==> src/rtl/dds_frame_if.sv <==
// dds_frame_if: host byte stream in, READY handshake and committed DDS parameter bus out.
interface dds_frame_if;
    logic [7:0]  RXD;
    logic        RXV;
    logic        READY;
    logic [15:0] F1H, F2H, DFWH;
    logic [31:0] F1L, F2L, DFWL;
    logic [13:0] PTW1, PTW2;
    logic [19:0] RAMPRATE;
    logic [2:0]  MODE;
    logic        TRAIANGLE, PLLEN, PLLRANGE;
    logic [4:0]  CLKMUILT;
    logic        CEN, BUSY, FRAME_OK, CSUM_ERR, MODE_ERR, TOUT_ERR;
    modport master (
        output RXD, RXV, READY,
        input  F1H, F2H, DFWH, F1L, F2L, DFWL, PTW1, PTW2, RAMPRATE, MODE,
               TRAIANGLE, PLLEN, PLLRANGE, CLKMUILT, CEN, BUSY, FRAME_OK,
               CSUM_ERR, MODE_ERR, TOUT_ERR
    );
    modport slave (
        input  RXD, RXV, READY,
        output F1H, F2H, DFWH, F1L, F2L, DFWL, PTW1, PTW2, RAMPRATE, MODE,
               TRAIANGLE, PLLEN, PLLRANGE, CLKMUILT, CEN, BUSY, FRAME_OK,
               CSUM_ERR, MODE_ERR, TOUT_ERR
    );
endinterface

==> src/rtl/dds_frame_loader.sv <==
// dds_frame_loader: parses 0xA5-headed 29-byte host frames into DDS parameters and
// runs the CEN/READY handshake with the DDS programmer.
module dds_frame_loader #(
    parameter int GAP_MAX     = 50000,
    parameter int RDY_TIMEOUT = 1000000
) (
    input logic       CLK,
    input logic       RST,
    dds_frame_if.slave bus
);
    localparam int GW = $clog2(GAP_MAX + 1);
    localparam int TW = $clog2(RDY_TIMEOUT + 1);
    typedef enum logic [2:0] {HUNT, PAYLOAD, CSUM, COMMIT, WAIT_RDY} state_t;
    typedef struct packed {
        logic [5:0]  cfg;
        logic [4:0]  mul;
        logic [47:0] f1;
        logic [47:0] f2;
        logic [47:0] dfw;
        logic [13:0] ptw1;
        logic [13:0] ptw2;
        logic [19:0] ramp;
    } params_t;
    state_t        state_q, state_d;
    logic [4:0]    idx_q, idx_d;
    logic [215:0]  shadow_q, shadow_d;
    logic [GW-1:0] gap_q, gap_d;
    logic [TW-1:0] tcnt_q, tcnt_d;
    logic [1:0]    rdy_q, rdy_d;
    params_t       par_q, par_d, par_new;
    logic          cen_q, cen_d;
    logic          frame_ok_q, frame_ok_d;
    logic          csum_err_q, csum_err_d;
    logic          mode_err_q, mode_err_d;
    logic          tout_q, tout_d;
    logic [7:0]    calc;
    logic          gap_out;
    // Shadow shifts bytes in at the bottom, so payload byte 0 (CFG) ends up in the top byte.
    assign par_new = '{
        cfg:  shadow_q[213:208],
        mul:  shadow_q[204:200],
        f1:   shadow_q[199:152],
        f2:   shadow_q[151:104],
        dfw:  shadow_q[103:56],
        ptw1: shadow_q[53:40],
        ptw2: shadow_q[37:24],
        ramp: shadow_q[19:0]
    };
    assign gap_out = gap_q == GW'(GAP_MAX - 1);
    assign rdy_d   = {rdy_q[0], bus.READY};
    always_comb begin
        calc = '0;
        for (int i = 0; i < 27; i++) calc ^= shadow_q[i*8 +: 8];
    end
    always_comb begin
        state_d    = state_q;
        idx_d      = idx_q;
        shadow_d   = shadow_q;
        gap_d      = '0;
        tcnt_d     = '0;
        par_d      = par_q;
        cen_d      = cen_q;
        frame_ok_d = 1'b0;
        csum_err_d = 1'b0;
        mode_err_d = 1'b0;
        tout_d     = tout_q;
        case (state_q)
            HUNT: begin
                if (bus.RXV && bus.RXD == 8'hA5) begin
                    state_d = PAYLOAD;
                    idx_d   = '0;
                end
            end
            PAYLOAD: begin
                if (bus.RXV) begin
                    shadow_d = {shadow_q[207:0], bus.RXD};
                    idx_d    = idx_q + 5'd1;
                    state_d  = idx_q == 5'd26 ? CSUM : PAYLOAD;
                end else begin
                    gap_d   = gap_q + GW'(1);
                    state_d = gap_out ? HUNT : PAYLOAD;
                end
            end
            CSUM: begin
                if (bus.RXV) begin
                    csum_err_d = bus.RXD != calc;
                    mode_err_d = bus.RXD == calc && shadow_q[210:208] > 3'd4;
                    state_d    = bus.RXD == calc && shadow_q[210:208] <= 3'd4 ? COMMIT : HUNT;
                end else begin
                    gap_d   = gap_q + GW'(1);
                    state_d = gap_out ? HUNT : CSUM;
                end
            end
            COMMIT: begin
                par_d      = par_new;
                cen_d      = 1'b1;
                frame_ok_d = 1'b1;
                tout_d     = 1'b0;
                state_d    = WAIT_RDY;
            end
            WAIT_RDY: begin
                if (rdy_q[1]) begin
                    cen_d   = 1'b0;
                    state_d = HUNT;
                end else if (tcnt_q == TW'(RDY_TIMEOUT - 1)) begin
                    cen_d   = 1'b0;
                    tout_d  = 1'b1;
                    state_d = HUNT;
                end else begin
                    tcnt_d = tcnt_q + TW'(1);
                end
            end
            default: state_d = HUNT;
        endcase
    end
    always_ff @(posedge CLK) begin
        if (RST) begin
            state_q    <= HUNT;
            idx_q      <= '0;
            shadow_q   <= '0;
            gap_q      <= '0;
            tcnt_q     <= '0;
            rdy_q      <= '0;
            par_q      <= '0;
            cen_q      <= 1'b0;
            frame_ok_q <= 1'b0;
            csum_err_q <= 1'b0;
            mode_err_q <= 1'b0;
            tout_q     <= 1'b0;
        end else begin
            state_q    <= state_d;
            idx_q      <= idx_d;
            shadow_q   <= shadow_d;
            gap_q      <= gap_d;
            tcnt_q     <= tcnt_d;
            rdy_q      <= rdy_d;
            par_q      <= par_d;
            cen_q      <= cen_d;
            frame_ok_q <= frame_ok_d;
            csum_err_q <= csum_err_d;
            mode_err_q <= mode_err_d;
            tout_q     <= tout_d;
        end
    end
    // BUSY spans exactly the CEN window: both rise at commit and fall when the handshake ends.
    assign bus.MODE      = par_q.cfg[2:0];
    assign bus.TRAIANGLE = par_q.cfg[3];
    assign bus.PLLEN     = par_q.cfg[4];
    assign bus.PLLRANGE  = par_q.cfg[5];
    assign bus.CLKMUILT  = par_q.mul;
    assign bus.F1H       = par_q.f1[47:32];
    assign bus.F1L       = par_q.f1[31:0];
    assign bus.F2H       = par_q.f2[47:32];
    assign bus.F2L       = par_q.f2[31:0];
    assign bus.DFWH      = par_q.dfw[47:32];
    assign bus.DFWL      = par_q.dfw[31:0];
    assign bus.PTW1      = par_q.ptw1;
    assign bus.PTW2      = par_q.ptw2;
    assign bus.RAMPRATE  = par_q.ramp;
    assign bus.CEN       = cen_q;
    assign bus.BUSY      = cen_q;
    assign bus.FRAME_OK  = frame_ok_q;
    assign bus.CSUM_ERR  = csum_err_q;
    assign bus.MODE_ERR  = mode_err_q;
    assign bus.TOUT_ERR  = tout_q;
endmodule
==> src/flat_wrapper.sv <==
// flat-port wrapper written by rule: the top's interface ports become plain ports
module dds_frame_loader_flat 
#(
    parameter int GAP_MAX     = 50000,
    parameter int RDY_TIMEOUT = 1000000
)
  (CLK, RST, bus_RXD, bus_RXV, bus_READY, bus_F1H, bus_F2H, bus_DFWH, bus_F1L, bus_F2L, bus_DFWL, bus_PTW1, bus_PTW2, bus_RAMPRATE, bus_MODE, bus_TRAIANGLE, bus_PLLEN, bus_PLLRANGE, bus_CLKMUILT, bus_CEN, bus_BUSY, bus_FRAME_OK, bus_CSUM_ERR, bus_MODE_ERR, bus_TOUT_ERR);
  dds_frame_if bus_i ();
  input logic CLK;
  input logic RST;
  input wire logic [$bits(bus_i.RXD)-1:0] bus_RXD;
  input wire logic [$bits(bus_i.RXV)-1:0] bus_RXV;
  input wire logic [$bits(bus_i.READY)-1:0] bus_READY;
  output wire logic [$bits(bus_i.F1H)-1:0] bus_F1H;
  output wire logic [$bits(bus_i.F2H)-1:0] bus_F2H;
  output wire logic [$bits(bus_i.DFWH)-1:0] bus_DFWH;
  output wire logic [$bits(bus_i.F1L)-1:0] bus_F1L;
  output wire logic [$bits(bus_i.F2L)-1:0] bus_F2L;
  output wire logic [$bits(bus_i.DFWL)-1:0] bus_DFWL;
  output wire logic [$bits(bus_i.PTW1)-1:0] bus_PTW1;
  output wire logic [$bits(bus_i.PTW2)-1:0] bus_PTW2;
  output wire logic [$bits(bus_i.RAMPRATE)-1:0] bus_RAMPRATE;
  output wire logic [$bits(bus_i.MODE)-1:0] bus_MODE;
  output wire logic [$bits(bus_i.TRAIANGLE)-1:0] bus_TRAIANGLE;
  output wire logic [$bits(bus_i.PLLEN)-1:0] bus_PLLEN;
  output wire logic [$bits(bus_i.PLLRANGE)-1:0] bus_PLLRANGE;
  output wire logic [$bits(bus_i.CLKMUILT)-1:0] bus_CLKMUILT;
  output wire logic [$bits(bus_i.CEN)-1:0] bus_CEN;
  output wire logic [$bits(bus_i.BUSY)-1:0] bus_BUSY;
  output wire logic [$bits(bus_i.FRAME_OK)-1:0] bus_FRAME_OK;
  output wire logic [$bits(bus_i.CSUM_ERR)-1:0] bus_CSUM_ERR;
  output wire logic [$bits(bus_i.MODE_ERR)-1:0] bus_MODE_ERR;
  output wire logic [$bits(bus_i.TOUT_ERR)-1:0] bus_TOUT_ERR;
  assign bus_i.RXD = bus_RXD;
  assign bus_i.RXV = bus_RXV;
  assign bus_i.READY = bus_READY;
  assign bus_F1H = bus_i.F1H;
  assign bus_F2H = bus_i.F2H;
  assign bus_DFWH = bus_i.DFWH;
  assign bus_F1L = bus_i.F1L;
  assign bus_F2L = bus_i.F2L;
  assign bus_DFWL = bus_i.DFWL;
  assign bus_PTW1 = bus_i.PTW1;
  assign bus_PTW2 = bus_i.PTW2;
  assign bus_RAMPRATE = bus_i.RAMPRATE;
  assign bus_MODE = bus_i.MODE;
  assign bus_TRAIANGLE = bus_i.TRAIANGLE;
  assign bus_PLLEN = bus_i.PLLEN;
  assign bus_PLLRANGE = bus_i.PLLRANGE;
  assign bus_CLKMUILT = bus_i.CLKMUILT;
  assign bus_CEN = bus_i.CEN;
  assign bus_BUSY = bus_i.BUSY;
  assign bus_FRAME_OK = bus_i.FRAME_OK;
  assign bus_CSUM_ERR = bus_i.CSUM_ERR;
  assign bus_MODE_ERR = bus_i.MODE_ERR;
  assign bus_TOUT_ERR = bus_i.TOUT_ERR;
  dds_frame_loader #(.GAP_MAX(GAP_MAX), .RDY_TIMEOUT(RDY_TIMEOUT)) u_core (.CLK(CLK), .RST(RST), .bus(bus_i));
endmodule
==> config.mk <==
export PLATFORM = asap7
export DESIGN_NAME = dds_frame_loader_flat
export DESIGN_NICKNAME = d
export VERILOG_FILES = /design/src/rtl/dds_frame_if.sv /design/src/rtl/dds_frame_loader.sv /design/src/flat_wrapper.sv
export SDC_FILE = /design/constraint.sdc
export NUM_CORES = 1
export LEC_CHECK = 0
export BUFFER_PORTS_ARGS = -buffer_cell BUFx2_ASAP7_75t_R
export CAP_MARGIN = 20
export CORE_UTILIZATION = 30
export CORNER = BC
export CTS_CLUSTER_SIZE = 40
export DETAILED_ROUTE_END_ITERATION = 8
export SETUP_SLACK_MARGIN = 20.0
export SYNTH_ARGS = -nofsm -noshare
export SYNTH_HDL_FRONTEND = slang
export SYNTH_SLANG_ARGS = --single-unit
export TNS_END_PERCENT = 50
==> constraint.sdc <==
# times in ps, capacitances in fF
create_clock -name CLK -period 740 [get_ports CLK]
set_clock_uncertainty 5 [all_clocks]
set_input_delay 37 -clock CLK [delete_from_list [all_inputs] [get_ports CLK]]
set_output_delay 37 -clock CLK [all_outputs]
set_load 2 [all_outputs]
==> flow_metrics.py <==
metrics = {
    "status": {
        "status": "finished, final reports clean",
    },
    "sta": {
        "setup_viol": 0,
        "rsz0062_at_grt": "no",
        "fin_crit_ps": 381,
        "tightest_slew_ps": 315,
        "fin_setup_tns_ps": 0,
        "finalHoldViolations": 0,
        "fin_crit_sh_pct": 51.5,
        "slew_headroom_pct": 1.63,
        "max_freq_mhz": 2620,
        "slew_viol_final": 0,
    },
    "floorplan": {
        "die_w_um": 33.6,
        "core_area_um2": 988,
        "fp-row-count": 116,
        "start_util_pct": 30.3,
        "io_pins": 221,
        "dieArea_um2": 1130,
        "die_h_um": 33.6,
    },
    "detailed_routing": {
        "drt_drc_violations_left": 0,
        "drtPass1Iterations": 4,
        "first_iter_violations": 560,
        "wl_um": 6730,
        "detail_route.vias_per_cell": 7.13,
        "via_count": 18600,
        "avgRoutedWirePerCell_um": 2.57,
        "ant_nets": 0,
    },
    "synth": {
        "synth_nets": 2184,
        "synth.distinct_cells": 27,
        "syn_inst": 2172,
        "async_reset_ff_share_pct": 0,
        "ys_ff_latch": 470,
        "yosys_warnings": 1,
        "ys_seq_area_share_pct": 45.8,
        "synth_area_leader_cell": "DFFHQNx1",
        "synth.top_cells.by_area": "DFFHQNx1, OA211x2, NAND2x1, XNOR2x2, INVx1",
        "avgSynthCellArea_um2": 0.138,
        "synth_ff_type": "DFFHQNx1",
        "synth_area_um2": 299,
        "netlist.area_leader.share_pct": 45.8,
    },
    "critical_path": {
        "r2r_start": "u_core.state_q[0]",
        "reg2reg_to": "u_core.bus.CLKMUILT[1]",
        "worstSetupPathType": "flip-flop to flip-flop",
        "crit_chain": "INVx1, AND3x4, BUFx6f, NAND2x1, OA211x2",
        "critPathCaptureType": "flip-flop",
        "critPathMaxStageDelay_ps": 67,
        "r2r_cells": 5,
        "cpMaxStageDelayCell": "AND3x4",
        "worstPathRequired_ps": 795,
        "reg2reg_slack_ps": 359,
        "cp-start-kind": "flip-flop",
        "worstPathMaxFanout": 115,
        "arrival_ps": 436,
    },
    "power_and_ir_drop": {
        "power_leakage_nw": 240,
        "power_w": 0.00179,
        "ir_drop_mv": 2.82,
        "power_density_nw_per_um2": 5440,
    },
    "place": {
        "dp.cells": 2543,
        "portBuffers": 220,
        "place.gp.congestion": 0.547,
        "hpwl_um": 4850,
    },
    "global_route": {
        "gr-total-overflow": 0,
        "grt_pass1_vias": 16900,
        "grt_usage_pct": 6.95,
        "grt_pass1_wl_um": 9900,
        "grt_max_degree": 166,
    },
    "clock_tree": {
        "cts_sinks": 470,
        "clk_path_buf_depth": 3,
        "cts_buffers": 26,
        "clkTransAtPathRegs_ps": 15,
        "cts_max_level": 1,
        "cts_tree": "done",
        "cts-root-buf": "BUFx8",
        "clock_latency_ps": 77,
    },
    "finish": {
        "diodes": 0,
        "drive_above_1_share_pct": 42.4,
        "area_growth_pct": 9.84,
        "nNetsFinal": 2318,
        "post-route-util_pct": 33.2,
        "fin_cells": 2614,
    },
    "hold_path": {
        "min_to": "u_core.shadow_q[7]",
        "min_delay_path_depth": 4,
        "holdCritStartpoint": "bus_RXD[7]",
        "worst_hold_path_type": "primary input to flip-flop",
    },
    "job": {
        "cap_viol_max_count": 0,
    },
}
==> report_power, final <==
group	internal, W	switching [W]	total, W
combinational	0.0000154	0.0000192	0.0000347
clock	0.000443	0.000351	0.000794
sequential	0.000957	0.00000117	0.000959
==> flip-flops by register name (all words and copies together), names as in the netlist, 2 cells and up <==
register             count
u_core.bus.F1L          32
u_core.shadow_q        216
u_core.bus.RAMPRATE     20
u_core.bus.MODE          3
u_core.bus.F2L          32
u_core.bus.PTW1         14
u_core.state_q           3
u_core.bus.CLKMUILT      5
u_core.idx_q             5
u_core.gap_q            16
u_core.rdy_q             2
u_core.bus.DFWL         32
u_core.bus.DFWH         16
u_core.tcnt_q           20
u_core.bus.F1H          16
u_core.bus.F2H          16
u_core.bus.PTW2         14
==> cell usage in the layout, fill, tap and decap left out, types with 4 or more instances in the layout <==
cell type | Yosys | routed
AND2x2 | 16 | 15
AND3x1 | 36 | 35
AND4x1 | 7 | 7
AND5x1 | 6 | 6
BUFx12 | 0 | 5
BUFx16f | 0 | 25
BUFx2 | 148 | 245
BUFx4f | 0 | 7
BUFx6f | 0 | 8
DFFHQNx1 | 470 | 470
INVx1 | 334 | 333
NAND2x1 | 446 | 445
NOR2x1 | 8 | 8
OA211x2 | 421 | 421
OAI21x1 | 7 | 7
OR2x2 | 10 | 10
OR3x1 | 14 | 14
OR3x4 | 4 | 4
XNOR2x2 | 194 | 194
XOR2x2 | 30 | 30
==> cell type report <==
class | instances | area, µm²
Multi-Input combinational cell | 1220 | 137
Timing Repair Buffer | 254 | 19.3
Sequential cell | 470 | 137
Clock buffer | 42 | 11.5
Clock inverter | 3 | 0.583
Inverter | 334 | 14.6
Tap cell | 291 | 8.49
Fill cell | 4331 | 659
==> synth_stat cells (2+ instances only) <==
cell      number
OR2x4          3
OR5x1          3
AND2x2        16
OAI21x1        7
AND5x1         6
OA211x2      421
BUFx2        148
XNOR2x2      194
NOR2x1         8
NAND2x1      446
AO21x1         3
AND4x1         7
OR3x1         14
XOR2x2        30
AND3x1        36
INVx1        334
AO32x1         2
OR3x4          4
AOI21x1        2
DFFHQNx1     470
OR4x1          3
OR2x2         10
==> per-stage QoR <==
step	instance area (µm²)	hold WS [ps]	setup WS, ps
after floorplan	299	27.7	446
after global placement	314	35.7	387
after detailed placement	314	36.2	380
after CTS	328	3.42	382
after global routing	328	4.90	368
final	328	7.50	359
==> worst max path at each step <==
stage / endpoint / start / slack, ps
global route: u_core.shadow_q[124] / u_core.state_q[0] / 368
CTS: u_core.shadow_q[120] / u_core.state_q[0] / 382
global placement: u_core.shadow_q[103] / u_core.state_q[0] / 387
detailed placement: u_core.shadow_q[75] / u_core.state_q[0] / 380
floorplan: u_core.tcnt_q[18] / u_core.tcnt_q[0] / 446
finish: u_core.bus.CLKMUILT[1] / u_core.state_q[0] / 359
==> logic make-up (layout without fill, tap and decap cells) <==
family                    count (synthesis)  in the layout  share of synthesized area, %
and+or+nand+nor                         560            560                          16.6
buffers and inverters                   482            633                          8.50
DFF                                     470            470                          45.8
AOI/OAI and AO/OA                       436            436                          17.0
xor gates and xnor gates                224            224                          12.0
==> metal layers <==
metal / routed length (µm) / track usage [%]
M2: 2770 / 16.7
M3: 3200 / 13.9
M4: 573 / 2.18
M5: 187 / 1.07
M6: 0 / 0
M7: 0 / 0
==> repair_timing <==
action | CTS | global route
endpoints found under the hold margin | 18 | 0
setup buffers | 0 | 0
endpoints found under the setup margin | 0 | 0
gates resized for setup | 0 | 0
hold buffers | 25 | 0
==> worst max-delay path, delay by kind of cell (launching register included) <==
kind | cells | cell delay, ps
buffers and inverters | 2 | 78
AO/OA/AOI/OAI | 1 | 26
flip-flops | 1 | 52
AND/OR/NAND/NOR | 2 | 108
(Power assumes the default switching activity.)
